File: config.mk
export PLATFORM = ihp-sg13g2
export DESIGN_NAME = router_ovalid_skid_reg
export DESIGN_NICKNAME = d
export VERILOG_FILES = /design/src/rtl/router_ovalid_skid_reg.sv
export SDC_FILE = /design/constraint.sdc
export NUM_CORES = 1
export LEC_CHECK = 0
export CAP_MARGIN = 20
export CORE_MARGIN = 24
export CORE_UTILIZATION = 57
export CTS_BUF_LIST = sg13g2_buf_4
export CTS_CLUSTER_DIAMETER = 200
export DETAILED_ROUTE_END_ITERATION = 6
export DONT_BUFFER_PORTS = 1
export GPL_ROUTABILITY_DRIVEN = 0
export GPL_TIMING_DRIVEN = 0
export PLACE_DENSITY = 0.82
export RECOVER_POWER = 50
export REMOVE_ABC_BUFFERS = 1
export SLEW_MARGIN = 0
export SYNTH_ARGS = -nofsm -noshare
export SYNTH_HDL_FRONTEND = slang
export SYNTH_SLANG_ARGS = --single-unit
export TNS_END_PERCENT = 20
File: constraint.sdc
create_clock -name clk -period 1 [get_ports clk]
set_input_delay 0.1 -clock clk [delete_from_list [all_inputs] [get_ports clk]]
set_output_delay 0.1 -clock clk [all_outputs]
set_load 0.005 [all_outputs]
File: src/rtl/router_ovalid_skid_reg.sv
// Per-channel egress valid/data register; MODE=1 skid buffer, MODE=0 plain flop with overwrite flag.
// Latency: 1 cycle from accept to out_valid in both modes.
// Backpressure: MODE=1 registered in_ready (low only when skid full); MODE=0 ignores out_ready.
module router_ovalid_skid_reg #(
  parameter int NUM_CH = 4,
  parameter int DATA_W = 32,
  parameter bit MODE   = 1'b1
) (
  input  logic                     clk,
  input  logic                     reset,
  input  logic                     flush,
  input  logic [NUM_CH-1:0]        in_valid,
  input  logic [NUM_CH*DATA_W-1:0] in_data,
  output logic [NUM_CH-1:0]        in_ready,
  output logic [NUM_CH-1:0]        out_valid,
  output logic [NUM_CH*DATA_W-1:0] out_data,
  input  logic [NUM_CH-1:0]        out_ready,
  output logic [NUM_CH-1:0]        drop_err,
  output logic                     busy
);

  typedef enum logic [1:0] {
    EMPTY = 2'b00,
    ONE   = 2'b01,
    FULL  = 2'b11
  } slot_e;

  logic [NUM_CH-1:0] main_v;
  logic [NUM_CH-1:0] skid_v;

  assign busy = |{main_v, skid_v};

  for (genvar c = 0; c < NUM_CH; c++) begin : g_ch
    logic [DATA_W-1:0] din;
    logic [DATA_W-1:0] main_d;
    logic              in_ready_q;
    logic              accept;

    assign din                           = in_data[c*DATA_W +: DATA_W];
    assign in_ready[c]                   = in_ready_q & ~flush;
    assign accept                        = in_valid[c] & in_ready[c];
    assign out_valid[c]                  = main_v[c];
    assign out_data[c*DATA_W +: DATA_W]  = main_d;

    if (MODE) begin : g_skid
      slot_e             st;
      slot_e             st_nxt;
      logic [DATA_W-1:0] skid_d;
      logic              ld_main_in;
      logic              ld_main_skid;
      logic              ld_skid;

      assign main_v[c]   = st[0];
      assign skid_v[c]   = st[1];
      assign drop_err[c] = 1'b0;

      always_comb begin
        st_nxt       = st;
        ld_main_in   = 1'b0;
        ld_main_skid = 1'b0;
        ld_skid      = 1'b0;
        case (st)
          EMPTY: if (accept) begin
            st_nxt     = ONE;
            ld_main_in = 1'b1;
          end
          ONE: begin
            if (accept && out_ready[c]) begin
              ld_main_in = 1'b1;
            end else if (accept) begin
              st_nxt  = FULL;
              ld_skid = 1'b1;
            end else if (out_ready[c]) begin
              st_nxt = EMPTY;
            end
          end
          FULL: if (out_ready[c]) begin
            st_nxt       = ONE;
            ld_main_skid = 1'b1;
          end
          default: st_nxt = EMPTY;
        endcase
        // Flush drops every held beat but leaves payload registers untouched.
        if (flush) begin
          st_nxt       = EMPTY;
          ld_main_in   = 1'b0;
          ld_main_skid = 1'b0;
          ld_skid      = 1'b0;
        end
      end

      always_ff @(posedge clk or negedge reset) begin
        if (!reset) begin
          st         <= EMPTY;
          in_ready_q <= 1'b0;
          main_d     <= '0;
          skid_d     <= '0;
        end else begin
          st         <= st_nxt;
          in_ready_q <= ~st_nxt[1];
          if (ld_main_in)   main_d <= din;
          if (ld_main_skid) main_d <= skid_d;
          if (ld_skid)      skid_d <= din;
        end
      end
    end else begin : g_plain
      logic vld_q;
      logic err_q;

      assign main_v[c]   = vld_q;
      assign skid_v[c]   = 1'b0;
      assign drop_err[c] = err_q;

      always_ff @(posedge clk or negedge reset) begin
        if (!reset) begin
          vld_q      <= 1'b0;
          err_q      <= 1'b0;
          in_ready_q <= 1'b0;
          main_d     <= '0;
        end else begin
          in_ready_q <= 1'b1;
          vld_q      <= accept;
          if (accept) main_d <= din;
          if (vld_q && !out_ready[c] && in_valid[c]) err_q <= 1'b1;
        end
      end
    end
  end

endmodule

* Word-level counts from Yosys, hierarchy flattened
Index checks and enable logic that the tools add are counted.
** Storage, ports and cells
- Bits of input ports :: 139
- Output and inout bits :: 141
- Logic and storage cells :: 150
- Register bits :: 268
** Cells by class
- Equal/unequal tests :: 24
- Reduce and logical (&&, ||, !) cells :: 17
- Bitwise logic cells :: 13
- Multiplexer cells :: 76
** Operators by type and width (count)
- two-way mux 32 bit :: 8
- two-way mux 2 bit :: 24
- two-way mux 1 bit :: 36
- inequality test 3 bit, second input constant :: 12
- case mux 2 bit (3 select lines) :: 4
- inequality test 4 bit, second input constant :: 4
- AND reduction 4 bit :: 4
- AND 1 bit :: 8
- equality test 2 x 1 -> 1 bit, second input constant :: 4
- equality test 2 bit, second input constant :: 4
- logical NOT 2 bit :: 4
- case mux 1 bit (2 select lines) :: 4
- nonzero test 2 bit :: 4
- OR reduction 8 bit :: 1
- NOT 1 bit :: 5
- logical AND 1 bit :: 4

* Logic depth before layout (Yosys ltp)
Gate-level depths: netlist of the first run.
- Depth in word-level cells :: 9
- Gate-level depth with buffers :: 7
- Gate-level depth less buffers :: 4

* Worst setup path before layout of the first run
Ideal clock, no wire load.
- Kind :: input to register
- From :: input port flush
- To :: register g_ch[0].main_d[0]
- Data arrival time :: 0.919 ns
- Setup time :: 0.122 ns
- Path buffers :: 2
- Cell stages on the path :: 6
- Data required time :: 0.878 ns
- Path slack :: -0.040 ns
- Cells stage by stage :: buf_16 nand2b_2 nor3_2 buf_8 mux2_1 mux2_1
** Between the ends
- Longest elaborated chain between the ends :: 8
- Elaborated cells between the ends (all ways) :: 11
- Those cells by class :: mux (6); bitwise (3); reduce/logical (2)
** Ends and longest elaborated chain
- from (decl) :: RTL line 11 : input logic flush,
- NOT 1 bit :: RTL line 40 : assign in_ready[c] = in_ready_q & ~flush;
- AND 1 bit :: RTL line 40
- AND 1 bit :: RTL line 41 : assign accept = in_valid[c] & in_ready[c];
- logical AND 1 bit :: RTL line 68 : if (accept && out_ready[c]) begin
- two-way mux 1 bit :: RTL line 68
- case mux 1 bit (2 select lines) :: RTL line 62 : case (st)
- two-way mux 1 bit :: RTL line 84 : if (flush) begin
- nonzero test 2 bit (no source line)
- to (signal assigned) :: RTL line 101 : if (ld_main_in) main_d <= din;
- to (signal assigned) :: RTL line 102 : if (ld_main_skid) main_d <= skid_d;
- to (decl) :: RTL line 35 : logic [DATA_W-1:0] main_d;
Parallel ways exist; a longest one is shown, timed or not.
A chain may end at the register's enable or synchronous reset.

* Final worst setup path of the first run
- From :: register g_ch[3].g_skid.st[1]
- To :: register g_ch[3].g_skid.st[0]
** Between the ends
- Longest elaborated chain between the ends :: 3
- Elaborated cells between the ends (all ways) :: 10
- Those cells by class :: eq/ne (6); mux (2); reduce/logical (2)
** Ends and longest elaborated chain
- from (decl) :: RTL line 46 : slot_e st;
- from (signal assigned) :: RTL line 99 : st <= st_nxt;
- equality test 2 x 1 -> 1 bit (tied with other cells) :: RTL line 62
- inequality test 4 bit (no source line) (tied with other cells)
- AND reduction 4 bit (no source line) / two-way mux 2 bit (equally long branches)
Parallel ways exist; a longest one is shown, timed or not.

==> results of run 1 <==
-- Yosys cell counts --
library cell and count:
o21ai_1 5, buf_8 21, nand4_1 2, inv_1 13
tielo 1, buf_1 15, buf_16 1, nand3_1 4
nor2_1 4, nor2b_1 4, nand2b_1 1, a21oi_1 11
nand2b_2 3, mux2_1 384, nor3_1 4, dfrbpq_1 268
nor3_2 11, buf_2 10
-- power by group through the flow --
stage                     clock network (uW)  logic (uW)  registers, uW
after floorplan                            0        1640          18300
after global placement                     0        1790          18700
after detailed placement                   0        1900          18800
after CTS                               4160        2450          18700
after global routing                    4620        2770          18900
final                                   4270        2610          18700
-- final cells by class --
cell class                      count  area [sq um]  area share [%]
Tie cell                            4          29.0           0.110
Clock inverter                      1          10.9          0.0412
Timing Repair Buffer              264          4930            18.7
Clock buffer                       49           711            2.69
Sequential cell                   268         13100            49.7
Inverter                           13          79.8           0.302
Multi-Input combinational cell    433          7530            28.5
-- cell families after synthesis --
logic type	synth area share [%]
other	0.0338
flip-flops	61.2
buffers and inverters	3.78
AO/OA/AOI/OAI	0.677
multiplexers	32.5
AND/OR/NAND/NOR	1.83
-- routing by layer --
layer | wire (um) | GRT usage, % | up-vias
Metal1 | - | - | 3505
Metal5 | 0 | 0 | -
Metal2 | 26600 | 26.2 | 3704
Metal3 | 20200 | 15.5 | 194
Metal4 | 1300 | 0.0968 | 0
-- worst paths after layout --
kind	from	endpoint	slack, ps	cells after the start
max	g_ch[3].g_skid.st[1]$_DFF_PN0_	g_ch[3].g_skid.st[0]$_DFFE_PN0P_	-160	12
min	flush	g_ch[3].g_skid.st[0]$_DFFE_PN0P_	-240	1
max reg2reg	g_ch[3].g_skid.st[1]$_DFF_PN0_	g_ch[3].g_skid.st[0]$_DFFE_PN0P_	-160	12
min reg2reg	g_ch[1].g_skid.skid_d[16]$_DFFE_PN0P_	g_ch[1].g_skid.skid_d[16]$_DFFE_PN0P_	330	1
max in group asynchronous	reset	g_ch[0].main_d[5]$_DFFE_PN0P_	10	1
min in group asynchronous	reset	g_ch[0].g_skid.skid_d[2]$_DFFE_PN0P_	-130	0
-- sequential cells by signal (all words and copies together), names as in the netlist --
register	cells
g_ch.g_skid.skid_d	128
g_ch.g_skid.st	8
g_ch.in_ready_q	4
g_ch.main_d	128
-- what timing repair did --
| item | in CTS | in global routing |
|---|---|---|
| endpoints found under the setup margin | 252 | 259 |
| hold buffers | 133 | 3 |
| pin swaps | 15 | 10 |
| resized for setup | 205 | 42 |
| setup buffers | 50 | 19 |
| endpoints found under the hold margin | 305 | 43 |
-- worst max-delay path, cell delays in order, from the launching register on --
cell      delay [ps]
dfrbpq_2         210
inv_4             30
nand3_1          110
buf_1            100
buf_1             70
buf_1             60
buf_1             70
buf_1             60
buf_1             70
buf_1             60
buf_1             70
buf_2             80
a21oi_2           50
-- through the flow --
stage / util, % / hold slack (ps) / cells
6_report: 72.1 / -241 / 1032
4_1_cts: 70.8 / -243 / 1012
3_3_place_gp: 56.6 / 175 / 718
2_1_floorplan: - / 153 / 718
3_5_place_dp: 57.8 / 176 / 779
5_1_grt: 72.1 / -271 / 1032
-- layout by cell type (no fill, tap or decap) --
cell | synthesis | routed
inv_2 | 0 | 2
inv_1 | 13 | 10
a21oi_1 | 11 | 10
dlygate4sd2_1 | 0 | 1
a21oi_2 | 0 | 1
nand3_1 | 4 | 4
nand4_1 | 2 | 2
nor2_1 | 4 | 1
o21ai_1 | 5 | 5
nor2b_1 | 4 | 4
mux2_1 | 384 | 384
dfrbpq_1 | 268 | 260
buf_16 | 1 | 30
nor3_2 | 11 | 11
buf_2 | 10 | 28
inv_4 | 0 | 2
nand2b_2 | 3 | 4
buf_8 | 21 | 33
nor3_1 | 4 | 4
buf_1 | 15 | 30
tielo | 1 | 4
dlygate4sd3_1 | 0 | 135
buf_4 | 0 | 56
dfrbpq_2 | 0 | 8
nor2_2 | 0 | 3
==> out/results.tsv, run 1 <==
stage	metric	value	unit
finish	design area	26400	sq um
global_route	initial antenna violation count	0	
detailed_routing	routed wire length	48000	um
global_route	vias in the first global route	7813	
synthesis	top cells by area, synth	dfrbpq_1, mux2_1, buf_8, nor3_2, buf_1	
timing	Worst Clk Skew	19.0	ps
clock_tree	Worst-path clk slew	50	ps
clock_tree	TritonCTS clock tree	done	
synthesis	synth unique cells	18	
floorplan	num ports	280	
global_route	pin count of the biggest net entering global routing	269	
critical_path	CP max FO	3	
timing	max-slew violations	0	
floorplan	Die X	242	um
place	post-place setup slack	-732	ps
detailed_routing	Final ANT Viol Nets	0	
floorplan	die area	58600	sq um
floorplan	core area	36700	sq um
critical_path	WS Path Type	register to register	
synthesis	yosys warns	1	
timing	sum of negative setup slack	-22010	ps
power_and_ir_drop	P_leak	0.939	uW
timing	Finish-stage setup viols	250	
detailed_routing	number of remaining DRC errors	0	
timing	Max Fclk	0.866	GHz
critical_path	Critical Path AT	1430	ps
timing	max-fanout violation count	1	
finish	fillcell total	1236	
finish	antenna cell count	0	
floorplan	Rows	50	
power_and_ir_drop	peak supply drop	10.3	mV
critical_path	CP Launch Type	register	
timing	fin crit share	116	%
place	DP Area	21200	sq um
run_status	failing checks	hold timing, fanout limit, setup timing	
power_and_ir_drop	sw frac	17.5	%
synthesis	area leader, netlist	dfrbpq_1	
finish	Final #Nets	1166	
place	HPWL after DPL	31100	um
floorplan	Starting Density	58.5	%
run_status	status	finished with violations	
detailed_routing	vias	7403	
synthesis	post-synthesis cell count	762	
floorplan	Tapcells	0	
power_and_ir_drop	P_int	21100	uW
place	PortBufs	0	
clock_tree	H-tree depth	3	
clock_tree	Worst-Skew Late Latency	390	ps
power_and_ir_drop	Power Density	969	nW/um^2
synthesis	synthesized cell area	21500	sq um
global_route	first-pass GRT wire length	67000	um
power_and_ir_drop	total power	25600	uW
clock_tree	Num CTS Buffers	43	
clock_tree	clock net sink count	268	
timing	Worst Max-Slew Pin Slew	826	ps
hold_path	min-delay worst type	primary input to register	
power_and_ir_drop	Flop pwr share	73.2	%
critical_path	crit end category	register	
critical_path	Crit path required time	1270	ps
timing	Fin Hold WS	-241	ps
floorplan	Die Height	242	um
synthesis	post-synthesis area per instance	28.2	sq um
timing	unrepaired setup endpoints after global routing	true	
run	MaxCap Viol Count	0	
finish	area delta synth->final	23.2	%
global_route	overall routing resource usage	10.2	%
synthesis	share of the synthesized area in the top cell type	61.2	%
detailed_routing	drt via density	7.17	
power_and_ir_drop	combinational cell fraction of total power	10.2	%
timing	slack of the critical path	-155	ps
global_route	Overflow after GRT	0	
detailed_routing	first-pass iteration count of the detailed router	4	
timing	clock period minus worst slack	1160	ps
synthesis	Seq cells post-synth	268	
clock_tree	Root Buffer	buf_4	
clock_tree	clock buffer depth	3	
finish	share of layout cells above drive strength 1	17.2	%
synthesis	post-synthesis sequential area ratio	61.2	%
timing	Rel. slew slack	67.0	%
detailed_routing	drt initial violations	516	
power_and_ir_drop	Sw Pwr	4490	uW
power_and_ir_drop	Clock Power Share	16.7	%
detailed_routing	routed length per instance	46.5	um
timing	Hold Fails Final Rpt	122	
(Power assumes the default switching activity.)
==> run 2: changes to the inputs <==
Settings changed: SKIP_LAST_GASP set to 1, SLEW_MARGIN 0 to unset.
==> out/results.tsv, run 2 (synthesis results as in run 1) <==
stage	metric	value	unit	change
finish	Largest regs	g_ch.g_skid.skid_d x128, g_ch.main_d x128, g_ch.g_skid.st x8		unchanged
critical_path	Critical Path AT	1470	ps	was 1430 ps
floorplan	Tapcells	0		unchanged
clock_tree	clock net sink count	268		unchanged
run	MaxCap Viol Count	0		unchanged
critical_path	Worst path max stage delay	280	ps	was 210 ps
critical_path	end of the critical path	g_ch[1].main_d[10]$_DFFE_PN0P_		was g_ch[3].g_skid.st[0]$_DFFE_PN0P_
detailed_routing	drt via density	7.09		was 7.17
floorplan	num ports	280		unchanged
power_and_ir_drop	Power Density	968	nW/um^2	was 969 nW/um^2
detailed_routing	drt initial violations	458		was 516
power_and_ir_drop	Clock Power Share	16.6	%	was 16.7%
timing	slack of the critical path	-200	ps	was -155 ps
timing	max-fanout violation count	3		was 1
detailed_routing	WL Metal4	1010	um	was 1300 um
global_route	pin count of the biggest net entering global routing	269		unchanged
run_status	failing checks	hold timing, fanout limit, setup timing		unchanged
timing	Max Fclk	0.833	GHz	was 0.866 GHz
finish	antenna cell count	0		unchanged
global_route	initial antenna violation count	0		unchanged
floorplan	Die X	242	um	unchanged
detailed_routing	first-pass iteration count of the detailed router	4		unchanged
critical_path	CP most frequent cell	mux2_1		was buf_1
floorplan	Starting Density	58.5	%	unchanged
clock_tree	Worst-Skew Late Latency	390	ps	about the same
timing	Finish-stage setup viols	304		was 250
hold_path	min-delay worst type	primary input to register		unchanged
critical_path	crit path buf inv count	3		was 10
power_and_ir_drop	P_int	21100	uW	about the same
finish	Util after Layout	72.2	%	was 72.1%
critical_path	CP max FO	6		was 3
detailed_routing	DR WL Metal3	20300	um	was 20200 um
power_and_ir_drop	total power	25600	uW	about the same
finish	commonest non-fill, non-tap cell in the layout	mux2_1		unchanged
global_route	overall routing resource usage	10.1	%	was 10.2%
critical_path	Crit-path slowest cell	dfrbpq_1		was dfrbpq_2
finish	share of layout cells above drive strength 1	15.0	%	was 17.2%
critical_path	r2r setup slk	-200	ps	was -160 ps
critical_path	Crit path depth	6		was 12
global_route	Overflow after GRT	0		unchanged
finish	Final #Nets	1175		was 1166
run_status	status	finished with violations		unchanged
detailed_routing	number of remaining DRC errors	0		unchanged
clock_tree	TritonCTS clock tree	done		unchanged
detailed_routing	wl on Metal2	26900	um	was 26600 um
power_and_ir_drop	P_leak	0.941	uW	was 0.939 uW
hold_path	hold path depth	1		unchanged
power_and_ir_drop	sw frac	17.5	%	about the same
detailed_routing	routed length per instance	46.3	um	was 46.5 um
floorplan	core area	36700	sq um	unchanged
timing	Rel. slew slack	66.0	%	was 67.0%
critical_path	worst r2r src	g_ch[1].g_skid.st[0]$_DFFE_PN0P_		was g_ch[3].g_skid.st[1]$_DFF_PN0_
critical_path	WS Path Type	register to register		unchanged
power_and_ir_drop	peak supply drop	9.26	mV	was 10.3 mV
critical_path	Crit path required time	1270	ps	about the same
critical_path	worst r2r path cells	6		was 12
floorplan	die area	58600	sq um	unchanged
timing	fin crit share	120	%	was 116%
detailed_routing	vias	7376		was 7403
detailed_routing	Final ANT Viol Nets	0		unchanged
critical_path	crit end category	register		unchanged
timing	Worst Clk Skew	16.5	ps	was 19.0 ps
timing	Hold Fails Final Rpt	58		was 122
timing	unrepaired setup endpoints after global routing	true		unchanged
critical_path	crit-path cells	nand4_1, buf_2, buf_8, buf_1, mux2_1, mux2_1		was inv_4, nand3_1, buf_1, buf_1, buf_1, buf_1, buf_1, buf_1, buf_1, buf_1, buf_2, a21oi_2
place	PortBufs	0		unchanged
hold_path	hold_sp	flush		unchanged
timing	max-slew violations	0		unchanged
timing	clock period minus worst slack	1200	ps	was 1160 ps
power_and_ir_drop	Flop pwr share	73.2	%	about the same
critical_path	RR Endpoint	g_ch[1].main_d[10]$_DFFE_PN0P_		was g_ch[3].g_skid.st[0]$_DFFE_PN0P_
place	HPWL after DPL	31100	um	unchanged
clock_tree	Worst-path clk slew	50	ps	about the same
global_route	first-pass GRT wire length	66700	um	was 67000 um
critical_path	CP delay by family, top	buffers and inverters		unchanged
timing	Worst Max-Slew Pin Slew	853	ps	was 826 ps
floorplan	Die Height	242	um	unchanged
power_and_ir_drop	Sw Pwr	4490	uW	about the same
clock_tree	H-tree depth	3		unchanged
finish	most frequent cells in the layout	mux2_1, dfrbpq_1, dlygate4sd3_1		unchanged
clock_tree	Root Buffer	buf_4		unchanged
power_and_ir_drop	combinational cell fraction of total power	10.3	%	was 10.2%
timing	Fin Hold WS	-240	ps	was -241 ps
detailed_routing	routed wire length	48200	um	was 48000 um
clock_tree	Num CTS Buffers	43		unchanged
finish	area delta synth->final	23.3	%	was 23.2%
global_route	vias in the first global route	7792		was 7813
floorplan	Rows	50		unchanged
critical_path	Setup crit start	g_ch[1].g_skid.st[0]$_DFFE_PN0P_		was g_ch[3].g_skid.st[1]$_DFF_PN0_
clock_tree	clock buffer depth	3		unchanged
critical_path	CP Launch Type	register		unchanged
-- run 2: cell count changes in the layout (fill, tap and decap cells not counted), sizes merged --
cell / delta
dlygate4sd3: +1
dlygate4sd2: -1
buf: +9
-- run 2: power by group through the flow --
stage | combinational, uW | clock (uW) | sequential, uW
2_1_floorplan | 1640 | 0 | 18300
3_3_place_gp | 1790 | 0 | 18700
3_5_place_dp | 1900 | 0 | 18800
4_1_cts | 2410 | 4160 | 18700
5_1_grt | 2790 | 4620 | 18900
6_report | 2630 | 4240 | 18700
-- run 2: repair_timing --
action / CTS / global route
resized for setup: 173 / 47
hold buffers: 133 / 4
pin swaps: 14 / 8
endpoints found under the setup margin: 252 / 259
cloned: 0 / 0
endpoints found under the hold margin: 305 / 25
setup buffers: 50 / 26
-- run 2: worst min path at each step --
stage                                  endpoint  slack, ps
2_1_floorplan  g_ch[0].g_skid.st[0]$_DFFE_PN0P_        150
3_3_place_gp   g_ch[3].g_skid.st[0]$_DFFE_PN0P_        170
5_1_grt        g_ch[3].g_skid.st[0]$_DFFE_PN0P_       -270
3_5_place_dp     g_ch[0].g_skid.st[1]$_DFF_PN0_        180
6_report       g_ch[3].g_skid.st[0]$_DFFE_PN0P_       -240
4_1_cts        g_ch[3].g_skid.st[0]$_DFFE_PN0P_       -240
-- run 2: routing by layer --
| metal | track usage, % | part of all wire, % | vias to the layer above |
|---|---|---|---|
| Metal5 | 0 | 0.0041 | - |
| Metal4 | 0.164 | 2.1 | 2 |
| Metal2 | 26.1 | 56 | 3716 |
| Metal1 | - | - | 3517 |
| Metal3 | 15.4 | 42 | 141 |
-- run 2: area by class of cell --
type | instances | area, sq um
Clock buffer | 49 | 711
Clock inverter | 1 | 10.9
Fill cell | 1229 | 10200
Inverter | 13 | 76.2
Multi-Input combinational cell | 433 | 7530
Sequential cell | 268 | 13100
Tie cell | 4 | 29.0
Timing Repair Buffer | 273 | 4950
-- run 2: stage by stage --
step | area (sq um) | setup TNS [ps] | instances | hold WS [ps] | setup slack [ps]
3_5_place_dp | 21200 | -100320 | 779 | 176 | -732
5_1_grt | 26400 | -48020 | 1041 | -275 | -246
6_report | 26400 | -27850 | 1041 | -240 | -200
2_1_floorplan | 20700 | -166370 | 718 | 153 | -1130
4_1_cts | 25700 | -23880 | 1012 | -243 | -149
3_3_place_gp | 20700 | -278490 | 718 | 175 | -1740
==> run 3: changes to the inputs <==
Settings changed: CORE_MARGIN 24 to 35, CTS_BUF_LIST sg13g2_buf_4 to sg13g2_buf_8.
==> out/results.tsv, run 3 (synthesis results as in run 1) <==
stage	metric	value	unit	change
place	PortBufs	0		unchanged
floorplan	Die X	264	um	was 242 um
floorplan	Die Height	264	um	was 242 um
clock_tree	TritonCTS clock tree	done		unchanged
floorplan	Rows	50		unchanged
critical_path	worst r2r path cells	8		was 6
detailed_routing	routed wire length	54100	um	was 48200 um
critical_path	CP max FO	8		was 6
global_route	first-pass GRT wire length	75100	um	was 66700 um
critical_path	Crit-path slowest cell	dfrbpq_2		was dfrbpq_1
clock_tree	Worst-Skew Late Latency	280	ps	was 390 ps
timing	Fin Hold WS	-50.0	ps	was -240 ps
critical_path	r2r setup slk	-240	ps	was -200 ps
timing	sum of negative setup slack	-31060	ps	was -27850 ps
run_status	failing checks	hold timing, setup timing		was hold timing, fanout limit, setup timing
finish	Final #Nets	1175		unchanged
hold_path	min-delay worst type	primary input to async pin		was primary input to register
finish	commonest non-fill, non-tap cell in the layout	mux2_1		unchanged
critical_path	Worst path max stage delay	240	ps	was 280 ps
timing	fin crit share	124	%	was 120%
critical_path	Setup crit start	g_ch[2].g_skid.st[0]$_DFFE_PN0P_		was g_ch[1].g_skid.st[0]$_DFFE_PN0P_
critical_path	CP Launch Type	register		unchanged
detailed_routing	first-pass iteration count of the detailed router	5		was 4
clock_tree	clock net sink count	268		unchanged
critical_path	worst r2r src	g_ch[2].g_skid.st[0]$_DFFE_PN0P_		was g_ch[1].g_skid.st[0]$_DFFE_PN0P_
critical_path	Crit path required time	1160	ps	was 1270 ps
finish	antenna cell count	0		unchanged
floorplan	Tapcells	0		unchanged
detailed_routing	drt via density	7.29		was 7.09
global_route	overall routing resource usage	9.78	%	was 10.1%
critical_path	crit-path cells	nand2b_2, buf_1, nor3_2, buf_8, buf_16, buf_16, mux2_1, mux2_1		was nand4_1, buf_2, buf_8, buf_1, mux2_1, mux2_1
critical_path	RR Endpoint	g_ch[2].main_d[30]$_DFFE_PN0P_		was g_ch[1].main_d[10]$_DFFE_PN0P_
clock_tree	H-tree depth	3		unchanged
finish	share of layout cells above drive strength 1	15.6	%	was 15.0%
timing	Worst Max-Slew Pin Slew	292	ps	was 853 ps
detailed_routing	Final ANT Viol Nets	0		unchanged
floorplan	num ports	280		unchanged
clock_tree	Worst-path clk slew	40	ps	was 50 ps
run	MaxCap Viol Count	0		unchanged
detailed_routing	drt initial violations	609		was 458
detailed_routing	number of remaining DRC errors	0		unchanged
critical_path	crit end category	register		unchanged
run_status	status	finished with violations		unchanged
clock_tree	Root Buffer	buf_8		was buf_4
timing	max-slew violations	0		unchanged
finish	most frequent cells in the layout	mux2_1, dfrbpq_1, dlygate4sd3_1		unchanged
global_route	initial antenna violation count	0		unchanged
timing	slack of the critical path	-239	ps	was -200 ps
timing	max-fanout violation count	0		was 3
critical_path	Critical Path AT	1400	ps	was 1470 ps
place	HPWL after DPL	33800	um	was 31100 um
critical_path	CP delay by family, top	buffers and inverters		unchanged
floorplan	Starting Density	58.5	%	unchanged
timing	clock period minus worst slack	1240	ps	was 1200 ps
timing	Hold Fails Final Rpt	30		was 58
power_and_ir_drop	Power Density	1040	nW/um^2	was 968 nW/um^2
power_and_ir_drop	P_leak	0.936	uW	was 0.941 uW
finish	Largest regs	g_ch.g_skid.skid_d x128, g_ch.main_d x128, g_ch.g_skid.st x8		unchanged
detailed_routing	routed length per instance	51.9	um	was 46.3 um
clock_tree	clock buffer depth	3		unchanged
detailed_routing	vias	7594		was 7376
clock_tree	Num CTS Buffers	43		unchanged
timing	Max Fclk	0.807	GHz	was 0.833 GHz
timing	unrepaired setup endpoints after global routing	true		unchanged
global_route	vias in the first global route	8132		was 7792
timing	Worst Clk Skew	8.09	ps	was 16.5 ps
power_and_ir_drop	peak supply drop	12.1	mV	was 9.26 mV
critical_path	end of the critical path	g_ch[2].main_d[30]$_DFFE_PN0P_		was g_ch[1].main_d[10]$_DFFE_PN0P_
place	post-place setup slack	-701	ps	was -732 ps
global_route	Overflow after GRT	0		unchanged
critical_path	Crit path depth	8		was 6
floorplan	core area	36700	sq um	unchanged
floorplan	die area	69700	sq um	was 58600 sq um
global_route	pin count of the biggest net entering global routing	269		unchanged
finish	area delta synth->final	24.6	%	was 23.3%
critical_path	crit path buf inv count	4		was 3
critical_path	WS Path Type	register to register		unchanged
timing	Rel. slew slack	88.4	%	was 66.0%
timing	Finish-stage setup viols	258		was 304
==> run 3: worst min-delay path by stage <==
stage	start	to	slack (ps)	depth (start not counted)
floorplan	flush	g_ch[0].g_skid.st[0]$_DFFE_PN0P_	150	1
global placement	out_ready[2]	g_ch[2].g_skid.st[1]$_DFF_PN0_	180	1
detailed placement	out_ready[2]	g_ch[2].g_skid.st[1]$_DFF_PN0_	180	1
CTS	in_valid[3]	g_ch[3].g_skid.st[0]$_DFFE_PN0P_	-40	2
global route	in_valid[3]	g_ch[3].g_skid.st[0]$_DFFE_PN0P_	-40	2
finish	reset	g_ch[0].g_skid.skid_d[24]$_DFFE_PN0P_	-50	0
==> run 3: worst reg2reg max path, stage delays in order, from the launching register on <==
cell and delay (ps):
dfrbpq_2 240, nand2b_2 80, buf_1 90, nor3_2 110, buf_8 120, buf_16 80, buf_16 70, mux2_1 180
mux2_1 140
==> run 3: per-layer routing <==
layer | GRT usage [%] | wire, um
Metal2 | 24.2 | 28600
Metal4 | 0.448 | 1620
Metal3 | 15.3 | 23800
Metal5 | 0 | 3
==> run 3: cell type report <==
cell class | count | area (sq um)
tie | 4 | 29.0
multi-input combinational | 433 | 7540
clock buffer | 49 | 1160
sequential | 268 | 13100
clock inverter | 1 | 10.9
inverter | 13 | 76.2
fill | 1186 | 9920
timing repair buffer | 273 | 4780
==> run 3: stage by stage <==
| step | util [%] | power [uW] | cell area, sq um | cells |
|---|---|---|---|---|
| final | 72.9 | 27800 | 26700 | 1041 |
| after global routing | 72.9 | 28600 | 26700 | 1041 |
| after global placement | 56.6 | 20600 | 20700 | 718 |
| after CTS | 71.9 | 27500 | 26300 | 1038 |
| after floorplan | - | 19900 | 20700 | 718 |
| after detailed placement | 57.8 | 20800 | 21200 | 780 |
==> run 3: what timing repair did <==
item	in CTS	in global routing
hold endpoints to repair	140	3
pin swaps	14	7
resized for setup	168	29
setup buffers	76	15
endpoints found under the setup margin	253	262
hold buffers	133	2
==> run 3: report_power, final <==
part           internal [uW]  switching, uW
Combinational           1800            729
Sequential             17500           1340
Clock                   3620           2790
Total                  23000           4860
